===== config.mk =====
export PLATFORM = asap7
export DESIGN_NAME = flex_fifo_ctrl
export DESIGN_NICKNAME = d
export VERILOG_FILES = /design/src/rtl/jtag_types_pkg.sv /design/src/rtl/flex_fifo_ptr.sv /design/src/rtl/flex_fifo_ctrl.sv
export SDC_FILE = /design/constraint.sdc
export NUM_CORES = 1
export LEC_CHECK = 0
export BUFFER_PORTS_ARGS = -buffer_cell BUFx2_ASAP7_75t_R
export CAP_MARGIN = 30
export CORE_AREA = 1 1 5.5 7.5
export CORNER = TC
export CTS_BUF_LIST = BUFx4_ASAP7_75t_R BUFx8_ASAP7_75t_R
export CTS_CLUSTER_DIAMETER = 50
export DETAILED_ROUTE_END_ITERATION = 7
export DIE_AREA = 0 0 6.5 8.5
export GPL_ROUTABILITY_DRIVEN = 1
export PLACE_DENSITY_LB_ADDON = 0.3
export SYNTH_ARGS = -nofsm -noshare
export SYNTH_HDL_FRONTEND = slang
export SYNTH_SLANG_ARGS = --single-unit

===== constraint.sdc =====
# times in ps, capacitances in fF
create_clock -name clk -period 355 [get_ports clk]
set_clock_uncertainty 20 [all_clocks]
set_input_delay 35.5 -clock clk [delete_from_list [all_inputs] [get_ports clk]]
set_output_delay 35.5 -clock clk [all_outputs]
set_load 3 [all_outputs]

===== src/rtl/jtag_types_pkg.sv =====
// rtl/jtag_types_pkg.sv - shared FIFO widths and pointer/data types
package jtag_types_pkg;

    localparam int FIFO_DATA_W = 8;
    localparam int FIFO_ADDR_W = 4;

    typedef logic [FIFO_ADDR_W:0]   fifo_ptr_t;
    typedef logic [FIFO_DATA_W-1:0] fifo_data_t;

endpackage


===== src/rtl/flex_fifo_ptr.sv =====
// rtl/flex_fifo_ptr.sv - wrap-bit FIFO pointer register with increment and clear
module flex_fifo_ptr
    import jtag_types_pkg::*;
#(
    parameter int ADDR_WIDTH = FIFO_ADDR_W
) (
    input  logic                clk,
    input  logic                rst,
    input  logic                clr,
    input  logic                inc,
    output logic [ADDR_WIDTH:0] ptr
);

    // Reset and clear both zero the pointer; otherwise advance, wrapping naturally through the MSB
    always_ff @(posedge clk) begin
        if (rst) begin
            ptr <= '0;
        end else if (clr) begin
            ptr <= '0;
        end else if (inc) begin
            ptr <= ptr + 1'b1;
        end
    end

endmodule


===== src/rtl/flex_fifo_ctrl.sv =====
// rtl/flex_fifo_ctrl.sv - single-clock FIFO controller; optional FLEX_FIFO_CTRL_ERR_EN adds sticky overflow/underflow
module flex_fifo_ctrl
    import jtag_types_pkg::*;
#(
    parameter int DATA_WIDTH = FIFO_DATA_W,
    parameter int ADDR_WIDTH = FIFO_ADDR_W,
    parameter int AF_THRESH  = 2**ADDR_WIDTH - 1
) (
    input  logic                  clk,
    input  logic                  rst,
    input  logic                  clear,
    input  logic                  push,
    input  logic [DATA_WIDTH-1:0] push_data,
    input  logic                  pop,
    output logic [DATA_WIDTH-1:0] pop_data,
    output logic                  full,
    output logic                  empty,
    output logic                  almost_full,
    output logic [ADDR_WIDTH:0]   count,
    output logic                  mem_wen,
    output logic [ADDR_WIDTH-1:0] mem_waddr,
    output logic [DATA_WIDTH-1:0] mem_wdata,
    output logic [ADDR_WIDTH-1:0] mem_raddr,
    input  logic [DATA_WIDTH-1:0] mem_rdata
`ifdef FLEX_FIFO_CTRL_ERR_EN
    ,
    output logic                  overflow,
    output logic                  underflow
`endif
);

    localparam logic [ADDR_WIDTH:0] AF_LEVEL  = (ADDR_WIDTH+1)'(AF_THRESH);
    localparam logic [ADDR_WIDTH:0] WRAP_DIFF = {1'b1, {ADDR_WIDTH{1'b0}}};

    logic [ADDR_WIDTH:0] wptr;
    logic [ADDR_WIDTH:0] rptr;
    logic                push_ok;
    logic                pop_ok;

    // Reset also blocks the write strobe so nothing lands in memory during a reset cycle
    assign push_ok = push & ~full  & ~clear & ~rst;
    assign pop_ok  = pop  & ~empty & ~clear;

    flex_fifo_ptr #(.ADDR_WIDTH(ADDR_WIDTH)) u_wptr (
        .clk (clk),
        .rst (rst),
        .clr (clear),
        .inc (push_ok),
        .ptr (wptr)
    );

    flex_fifo_ptr #(.ADDR_WIDTH(ADDR_WIDTH)) u_rptr (
        .clk (clk),
        .rst (rst),
        .clr (clear),
        .inc (pop_ok),
        .ptr (rptr)
    );

    // Status is derived purely from the registered pointers
    assign count       = wptr - rptr;
    assign empty       = (wptr == rptr);
    assign full        = ((wptr ^ rptr) == WRAP_DIFF);
    assign almost_full = (count >= AF_LEVEL);

    assign mem_wen   = push_ok;
    assign mem_waddr = wptr[ADDR_WIDTH-1:0];
    assign mem_wdata = push_data;
    assign mem_raddr = rptr[ADDR_WIDTH-1:0];
    assign pop_data  = mem_rdata;

`ifdef FLEX_FIFO_CTRL_ERR_EN
    // Sticky error flags record dropped requests until reset or clear
    always_ff @(posedge clk) begin
        if (rst || clear) begin
            overflow  <= 1'b0;
            underflow <= 1'b0;
        end else begin
            if (push && full)  overflow  <= 1'b1;
            if (pop  && empty) underflow <= 1'b1;
        end
    end
`endif

endmodule


==> run_results.csv, run 1 <==
group,metric,value,unit
worst_setup_path,crit_buf_inv,2,
routing,num_vias,832,
synth,synth_seq_area_share,22.5,%
clock_network,clock-root-buffer,"BUFx4",
synth,synthAdderAreaFrac,3.61,%
worst_hold_path,hp-class,"primary input to flip-flop",
power_and_ir_drop,clkPwrFrac,37.2,%
timing,final.period_utilization,101,%
worst_setup_path,crit_chain,"INVx1 > AND2x2 > FAx1 > MAJx2 > MAJx2 > XNOR2x2 > AO21x1 > BUFx3",
synth,synthCells,107,
routing,wl_m3,115,microns
clock_network,htreeDepth,1,
clock_network,clk_pin_slew,15,ps
worst_setup_path,critPathMaxFanout,2,
worst_setup_path,r2r_slack,60,ps
routing,vias_per_cell,5.33,
clock_network,cts.sinks,10,
routing,drt-initial-drc-count,13,
clock_network,cts_buffer_depth,2,
worst_setup_path,crit_required,300,ps
floorplan,die-area,55.3,sq um
grt,grt_use_total,5.00,%
placed_design,routabilityCongestion,0.473,
floorplan,io_pins,54,
synth,avgSynthCellArea,0.121,sq um
worst_setup_path,cpLargestDelayFamily,"adder cells",
grt,grt_max_degree,13,
synth,synth-simple-area-share,22.5,%
clock_network,insertion_delay,47,ps
timing,hold_violations,0,
floorplan,rows,23,
synth,syn_nets,129,
timing,maxSlewHeadroom,79.9,%
grt,first_global_vias,764,
placed_design,port_buffers,21,
worst_setup_path,arrival,303,ps
cells_and_area,drive_above_1_share,57.3,%
timing,holdWs,21.0,ps
cells_and_area,finalNetCount,134,
routing,wl_m4,20,microns
power_and_ir_drop,power.share.sequential,48.3,%
power_and_ir_drop,peakVddDrop,0.00194,V
routing,route.layer.m2.wl,68,microns
timing,period_needed,358,ps
routing,wire_per_inst,1.39,microns
grt,grt_pass1_wl,338,microns
cells_and_area,antenna_cells,0,
clock_network,postCtsHoldBufs,0,
synth,synth_xor_area_share,22.0,%
routing,drc_errors,0,
cells_and_area,fillerInstances,156,
worst_setup_path,cp_common_cell,"MAJx2",
status,violations,"negative setup slack",
synth,synth_compound_area_share,7.89,%
synth,syn-cell-area,12.9,sq um
placed_design,dp.final_hpwl,177,microns
worst_setup_path,startpoint_type,"flip-flop",
timing,max_freq,2790,MHz
power_and_ir_drop,power.share.combinational,14.5,%
timing,setup_violations,1,
placed_design,preCtsSetupSlack,29.4,ps
power_and_ir_drop,p_per_area,4840,nW/um^2
routing,drt-pass1-iter-count,2,
timing,worst_slew_pin_slew,64.3,ps
power_and_ir_drop,intPower,53.6,uW
clock_network,cts_tree,"built",
power_and_ir_drop,power_leakage,16.1,nW
timing,report.final.slew_viol_count,0,
synth,ys_warn_count,1,
cells_and_area,final_common_cell,"BUFx2",
floorplan,die_h,8.50,microns
floorplan,core_area,27.5,sq um
timing,rsz0062_at_grt,"yes",
routing,ant_nets,0,
worst_setup_path,slowest_delay,55,ps
cells_and_area,area_delta_synth_final,12.7,%
worst_setup_path,critPathKind,"flip-flop to output port",
synth,ys_seq_elements,10,
power_and_ir_drop,power_switching,16.9,uW
floorplan,fp.dieW,6.50,microns
status,status,"finished with violations",
clock_network,cts_buffers,3,
flow_run,cap_violations,0,
cells_and_area,layout_common_cells,"20 x BUFx2, 10 x DFFHQNx1, 9 x BUFx3",
routing,wl,217,microns
worst_setup_path,cp_slowest_cell,"DFFHQNx1",
grt,grt.overflow.total,0,
power_and_ir_drop,swShare,23.9,%
worst_setup_path,crit_path_end_kind,"output port",
synth,synth.distinct_cells,24,
timing,layout_setup_ws,-3.20,ps
floorplan,start_util,47.0,%
synth,synth_comb_area_leader,"simple AND/OR/NAND/NOR gates",
## power by group through the flow
| stage | Combinational [mW] | Sequential [mW] | Clock, mW |
|---|---|---|---|
| finish | 0.0102 | 0.0340 | 0.0263 |
| detailed placement | 0.0100 | 0.0351 | 0 |
| global placement | 0.00992 | 0.0351 | 0 |
| global route | 0.0106 | 0.0340 | 0.0280 |
| CTS | 0.0102 | 0.0340 | 0.0267 |
| floorplan | 0.0138 | 0.0351 | 0 |
## stage by stage
step | util (%) | power, mW | setup TNS, ps | cell area (sq um) | cells
detailed placement | 50.5 | 0.0451 | 0 | 13.9 | 149
finish | 53.0 | 0.0705 | -3.20 | 14.6 | 156
global placement | 50.5 | 0.0450 | 0 | 13.9 | 149
floorplan | - | 0.0489 | 0 | 12.9 | 107
global route | 53.0 | 0.0726 | -11.9 | 14.6 | 156
CTS | 52.4 | 0.0709 | -5.88 | 14.4 | 154
## synthesized netlist by cell type (all sizes together)
cell | count | share of area, %
BUF | 29 | 17
AND2 | 12 | 9.9
INV | 11 | 3.9
XNOR2 | 11 | 15
DFFHQN | 10 | 23
AND3 | 7 | 4.7
XOR2 | 6 | 7.4
AND4 | 5 | 3.9
AOI21 | 2 | 1.8
MAJ | 2 | 2.0
NOR2 | 2 | 1.4
OA21 | 2 | 1.6
OR5 | 2 | 1.9
AO21 | 1 | 0.68
AO221 | 1 | 1.1
AO31 | 1 | 1.8
FA | 1 | 1.6
NAND2 | 1 | 0.68
OA211 | 1 | 0.90
## worst paths after layout
| check | from | to | depth (start not counted) |
|---|---|---|---|
| max | u_rptr.ptr[0]$_SDFFE_PP0P_ | almost_full | 8 |
| min | push | u_wptr.ptr[0]$_SDFFE_PP0P_ | 4 |
| max reg2reg | u_rptr.ptr[0]$_SDFFE_PP0P_ | u_rptr.ptr[4]$_SDFFE_PP0P_ | 7 |
| min reg2reg | u_wptr.ptr[3]$_SDFFE_PP0P_ | u_wptr.ptr[3]$_SDFFE_PP0P_ | 2 |
## worst register-to-register path, stage delays in order, from the launching register on
cell and delay (ps):
DFFHQNx1 54, BUFx3 23, BUFx3 19, XOR2x2 38, OR5x1 43, AND4x1 43
XNOR2x1 25, AND2x4 22
## what timing repair did
| action | in CTS | in global routing |
|---|---|---|
| setup endpoints to repair | 2 | 1 |
| setup buffers | 2 | 2 |
| gates resized for setup | 2 | 0 |
| pin swaps | 1 | 1 |
## layer usage
metal | track usage, % | vias up | share of wire, %
M7 | 0 | - | 0
M6 | 0 | 0 | 0
M5 | 2.76 | 0 | 6.0
M4 | 2.37 | 48 | 9.2
M3 | 10.2 | 45 | 53
M2 | 9.10 | 431 | 31
M1 | - | 308 | -
## cell type report
class | count | area [sq um] | share of cell area (%)
multi-input combinational | 57 | 7.25 | 49.7
sequential | 10 | 2.92 | 20.0
timing repair buffer | 29 | 2.25 | 15.4
tap | 46 | 1.34 | 9.20
inverter | 11 | 0.525 | 3.60
clock buffer | 3 | 0.306 | 2.10
## kinds of logic (layout without fill, tap and decap cells)
group / Yosys count / count (layout)
fa+ha+maj: 3 / 3
buf+inv: 40 / 43
compound gates: 8 / 8
xor+xnor: 17 / 17
flops: 10 / 10
simple gates: 29 / 29
## registers in the layout, summed over array words and instances, names as in the netlist
| name | count |
|---|---|
| u_rptr.ptr | 5 |
| u_wptr.ptr | 5 |
Note: power is estimated with default switching activity, not from simulation.
==> inputs of run 2 (changes only) <==
--- a/config.mk
+++ b/config.mk
@@ -6,7 +6,7 @@
 export NUM_CORES = 1
 export LEC_CHECK = 0
 export BUFFER_PORTS_ARGS = -buffer_cell BUFx2_ASAP7_75t_R
-export CAP_MARGIN = 30
+export CAP_MARGIN = 20
 export CORE_AREA = 1 1 5.5 7.5
 export CORNER = TC
 export CTS_BUF_LIST = BUFx4_ASAP7_75t_R BUFx8_ASAP7_75t_R
@@ -14,7 +14,7 @@
 export DETAILED_ROUTE_END_ITERATION = 7
 export DIE_AREA = 0 0 6.5 8.5
 export GPL_ROUTABILITY_DRIVEN = 1
-export PLACE_DENSITY_LB_ADDON = 0.3
+export PLACE_DENSITY_LB_ADDON = 0.1
 export SYNTH_ARGS = -nofsm -noshare
 export SYNTH_HDL_FRONTEND = slang
 export SYNTH_SLANG_ARGS = --single-unit
==> run_results.csv, run 2 (synthesis gave the netlist of run 1 again) <==
group,metric,value,unit
grt,grt_use_total,4.92,%
floorplan,start_util,47.0,%
timing,final.period_utilization,102,%
power_and_ir_drop,intPower,62.9,uW
power_and_ir_drop,power_leakage,16.6,nW
timing,setup_violations,1,
cells_and_area,final_common_cell,"BUFx2",
grt,first_global_vias,777,
routing,ant_nets,0,
power_and_ir_drop,peakVddDrop,0.00187,V
clock_network,cts_buffer_depth,2,
routing,wl,212,microns
timing,hold_violations,0,
routing,drt-initial-drc-count,8,
cells_and_area,drive_above_1_share,58.0,%
clock_network,cts.sinks,10,
power_and_ir_drop,power.share.sequential,41.8,%
timing,rsz0062_at_grt,"yes",
floorplan,io_pins,54,
clock_network,cts_buffers,3,
worst_setup_path,crit_path_end_kind,"output port",
floorplan,fp.dieW,6.50,microns
power_and_ir_drop,p_per_area,5470,nW/um^2
clock_network,clk_pin_slew,16,ps
placed_design,dpl.cell_count,149,
worst_hold_path,hp-class,"primary input to flip-flop",
status,status,"finished with violations",
timing,report.final.slew_viol_count,0,
cells_and_area,fin_cells,158,
cells_and_area,area_delta_synth_final,14.8,%
timing,maxSlewHeadroom,79.6,%
worst_setup_path,arrival,306,ps
worst_setup_path,startpoint_type,"flip-flop",
grt,grt_pass1_wl,336,microns
floorplan,die-area,55.3,sq um
timing,max_freq,2770,MHz
timing,worst_slew_pin_slew,65.4,ps
worst_setup_path,cp_slowest_cell,"DFFHQNx1",
placed_design,dp.final_hpwl,172,microns
worst_setup_path,critPathKind,"flip-flop to output port",
routing,vias_per_cell,5.26,
power_and_ir_drop,clkPwrFrac,45.6,%
placed_design,routabilityCongestion,0.480,
placed_design,port_buffers,21,
floorplan,core_area,27.5,sq um
cells_and_area,top_regs,"u_rptr.ptr: 5 flops, u_wptr.ptr: 5 flops",
clock_network,clock-root-buffer,"BUFx4",
routing,drt-pass1-iter-count,2,
routing,wire_per_inst,1.34,microns
status,violations,"negative setup slack",
power_and_ir_drop,power_switching,18.3,uW
worst_setup_path,slowest_delay,66,ps
power_and_ir_drop,swShare,22.5,%
cells_and_area,layout_common_cells,"20 x BUFx2, 10 x BUFx3, 10 x DFFHQNx1",
flow_run,cap_violations,0,
cells_and_area,antenna_cells,0,
grt,grt.overflow.total,0,
grt,grt_max_degree,13,
power_and_ir_drop,power.share.combinational,12.6,%
worst_setup_path,r2r_slack,59,ps
clock_network,cts_tree,"built",
clock_network,htreeDepth,1,
clock_network,insertion_delay,48,ps
worst_setup_path,crit_chain,"INVx2 > FAx1 > MAJx2 > MAJx2 > XNOR2x2 > AO21x1 > BUFx3",
floorplan,rows,23,
clock_network,postCtsHoldBufs,0,
worst_setup_path,cp_common_cell,"MAJx2",
worst_setup_path,crit_required,300,ps
timing,layout_setup_ws,-6.54,ps
timing,period_needed,362,ps
routing,num_vias,831,
routing,drc_errors,0,
cells_and_area,finalNetCount,135,
floorplan,die_h,8.50,microns
cells_and_area,fin_util,54.0,%
worst_setup_path,critPathMaxFanout,4,
[run 2: cell type report]
type,count,area (sq um)
Fill cell,153,12.7
Multi-Input combinational cell,57,7.25
Sequential cell,10,2.92
Timing Repair Buffer,30,2.33
Tap cell,46,1.34
Inverter,11,0.525
Clock buffer,4,0.481
[run 2: power groups by stage]
stage | clock network [mW] | logic (mW) | registers [mW]
global placement | 0 | 0.0100 | 0.0351
finish | 0.0371 | 0.0102 | 0.0340
CTS | 0.0374 | 0.0102 | 0.0340
global route | 0.0387 | 0.0107 | 0.0339
floorplan | 0 | 0.0138 | 0.0351
detailed placement | 0 | 0.0100 | 0.0351
[run 2: final timing paths]
check	start	end	cells past startpoint
setup reg to reg	u_rptr.ptr[0]$_SDFFE_PP0P_	u_rptr.ptr[1]$_SDFFE_PP0P_	7
hold reg to reg	u_rptr.ptr[1]$_SDFFE_PP0P_	u_rptr.ptr[1]$_SDFFE_PP0P_	2
setup / recovery	u_rptr.ptr[1]$_SDFFE_PP0P_	almost_full	7
hold / removal	push	u_wptr.ptr[0]$_SDFFE_PP0P_	4
[run 2: per-layer routing]
metal,vias to the layer above,track usage (%),wire [microns]
M7,-,0,0
M6,0,0.966,3
M5,12,2.37,15
M4,36,2.14,21
M3,47,10.3,105
M2,422,8.59,67
M1,314,-,-
[run 2: critical path, delay by kind of cell (launching register included)]
family | cells | cell delay [ps]
XOR/XNOR | 1 | 35
flip-flops | 1 | 66
AO/OA/AOI/OAI | 1 | 22
buffers and inverters | 2 | 41
adder cells (fa/ha/maj) | 3 | 92
[run 2: what timing repair did]
action                     4_1_cts  5_1_grt
pin swaps                        1        1
setup buffers                    1        4
gates resized for setup          2        0
setup endpoints to repair        2        2
[run 2: through the flow]
| stage | power [mW] | cell area [sq um] | setup TNS [ps] | worst slack, ps | hold WS (ps) |
|---|---|---|---|---|---|
| 2_1_floorplan | 0.0489 | 12.9 | 0 | 24.6 | 50.1 |
| 3_3_place_gp | 0.0452 | 13.9 | 0 | 32.2 | 51.1 |
| 3_5_place_dp | 0.0452 | 13.9 | 0 | 27.9 | 51.1 |
| 4_1_cts | 0.0816 | 14.5 | -12.3 | -12.3 | 20.0 |
| 5_1_grt | 0.0834 | 14.8 | -15.8 | -15.8 | 21.1 |
| 6_report | 0.0812 | 14.8 | -6.54 | -6.54 | 20.3 |
==> inputs of run 3 (changes only) <==
==> constraint.sdc (replaced) <==
# times in ps, capacitances in fF
create_clock -name clk -period 355 [get_ports clk]
set_clock_uncertainty 20 [all_clocks]
set_input_delay 71 -clock clk [delete_from_list [all_inputs] [get_ports clk]]
set_output_delay 71 -clock clk [all_outputs]
set_load 3 [all_outputs]
==> run_results.csv, run 3 (synthesis gave the netlist of run 1 again) <==
group,metric,value,unit
floorplan,die-area,55.3,sq um
worst_setup_path,startpoint,"u_rptr.ptr[0]$_SDFFE_PP0P_",
timing,setup_violations,4,
cells_and_area,fin_util,58.2,%
worst_setup_path,startpoint_type,"flip-flop",
clock_network,clock-root-buffer,"BUFx4",
clock_network,insertion_delay,47,ps
timing,hold_violations,0,
timing,layout_setup_ws,-39.7,ps
placed_design,port_buffers,21,
worst_setup_path,critPathMaxFanout,2,
timing,worst_slew_pin_slew,60.0,ps
floorplan,core_area,27.5,sq um
routing,vias_per_cell,5.14,
routing,num_vias,864,
worst_setup_path,slowest_delay,58,ps
grt,grt_pass1_wl,361,microns
floorplan,fp.dieW,6.50,microns
clock_network,cts_buffers,3,
routing,drt-pass1-iter-count,2,
timing,period_needed,395,ps
clock_network,cts_buffer_depth,2,
worst_setup_path,cp_common_cell,"MAJx2",
worst_hold_path,holdCritStartpoint,"rst",
status,violations,"negative setup slack",
grt,grt_max_degree,8,
clock_network,cts_tree,"built",
cells_and_area,top_regs,"u_rptr.ptr: 5 flops, u_wptr.ptr: 5 flops",
worst_hold_path,hp-class,"primary input to flip-flop",
worst_setup_path,cp_slowest_cell,"DFFHQNx1",
status,status,"finished with violations",
placed_design,routabilityCongestion,0.489,
power_and_ir_drop,peakVddDrop,0.00237,V
worst_setup_path,reg2reg_from,"u_wptr.ptr[0]$_SDFFE_PP0P_",
cells_and_area,finalNetCount,146,
routing,drt-initial-drc-count,1,
routing,wl,218,microns
cells_and_area,antenna_cells,0,
cells_and_area,layout_common_cells,"21 x BUFx3, 16 x BUFx2, 9 x DFFHQNx1",
timing,final.period_utilization,111,%
timing,maxSlewHeadroom,81.2,%
cells_and_area,fillerInstances,168,
worst_setup_path,cpLargestDelayFamily,"adder cells",
timing,holdWs,47.8,ps
power_and_ir_drop,fin_total_pwr,72.1,uW
cells_and_area,drive_above_1_share,62.3,%
floorplan,io_pins,54,
worst_setup_path,arrival,304,ps
worst_setup_path,crit_required,264,ps
worst_setup_path,crit_chain,"INVx2 > AND2x4 > FAx1 > MAJx2 > MAJx2 > XNOR2x2 > AO21x1 > BUFx3",
clock_network,clk_pin_slew,15,ps
grt,first_global_vias,862,
worst_setup_path,crit_buf_inv,2,
grt,grt_use_total,5.23,%
placed_design,dp.final_hpwl,175,microns
flow_run,cap_violations,0,
clock_network,cts.sinks,10,
routing,ant_nets,0,
floorplan,rows,23,
cells_and_area,area_delta_synth_final,23.7,%
timing,rsz0062_at_grt,"yes",
worst_setup_path,crit_path_end_kind,"output port",
routing,wire_per_inst,1.30,microns
floorplan,start_util,47.0,%
power_and_ir_drop,p_per_area,4510,nW/um^2
worst_setup_path,critPathKind,"flip-flop to output port",
clock_network,postCtsHoldBufs,0,
floorplan,die_h,8.50,microns
power_and_ir_drop,power_leakage,19.7,nW
cells_and_area,final_common_cell,"BUFx3",
timing,report.final.slew_viol_count,0,
timing,max_freq,2530,MHz
grt,grt.overflow.total,0,
routing,drc_errors,0,
clock_network,htreeDepth,1,
[run 3: changes by cell type in the layout (fill, tap and decap cells not counted)]
cell      before  now
BUFx6f         0    4
BUFx2         20   16
DFFHQNx2       0    1
AND2x2         8    7
AND2x4         4    5
BUFx3         10   21
BUFx8          1    0
DFFHQNx1      10    9
[run 3: power by group]
part	internal, mW	switching (mW)	total [mW]
Sequential	0.0339	0.000229	0.0341
Combinational	0.00580	0.00589	0.0117
Clock	0.0152	0.0111	0.0263
Total	0.0549	0.0172	0.0721
[run 3: path summary, 6_finish.rpt]
kind	to	slack (ps)	cells past startpoint
worst min register to register	u_wptr.ptr[3]$_SDFFE_PP0P_	58	2
worst min-delay path	u_wptr.ptr[3]$_SDFFE_PP0P_	48	3
worst max register to register	u_rptr.ptr[4]$_SDFFE_PP0P_	64	7
worst max-delay path	almost_full	-40	8
[run 3: layout make-up]
cell class,instances,area [sq um],share of cell area (%)
flip-flops and latches,10,2.93,18.3
clock buffers,3,0.306,1.91
repair buffers,41,3.59,22.4
inverters,11,0.525,3.28
well taps,46,1.34,8.39
multi-input cells,57,7.30,45.7
[run 3: routing by layer]
| layer | global-route usage [%] | up-vias | wire length, microns |
|---|---|---|---|
| M2 | 9.27 | 450 | 75 |
| M6 | 0.725 | 0 | 2 |
| M1 | - | 333 | - |
| M7 | 0 | - | 0 |
| M3 | 11.1 | 38 | 108 |
| M5 | 2.84 | 8 | 17 |
| M4 | 1.84 | 35 | 14 |
[run 3: worst register-to-register path: stages, from the launching register on]
cell and delay (ps):
DFFHQNx1 57, BUFx3 29, XOR2x2 40, OR5x1 28
BUFx3 25, AND4x1 36, XNOR2x1 24, AND2x4 22
[run 3: timing repair]
item                       4_1_cts  5_1_grt
setup buffers                   11        4
pin swaps                        5        6
setup endpoints to repair        5        5
gates cloned                     0        0
gates resized for setup         11        2
[run 3: stage by stage]
step / worst slack (ps) / instance area [sq um] / setup TNS [ps] / cells
2_1_floorplan: -2.65 / 12.9 / -2.65 / 107
3_3_place_gp: 10.9 / 14.3 / 0 / 153
3_5_place_dp: 9.35 / 14.3 / 0 / 153
4_1_cts: -37.4 / 15.8 / -96.1 / 166
5_1_grt: -48.6 / 16.0 / -130 / 168
6_report: -39.7 / 16.0 / -101 / 168
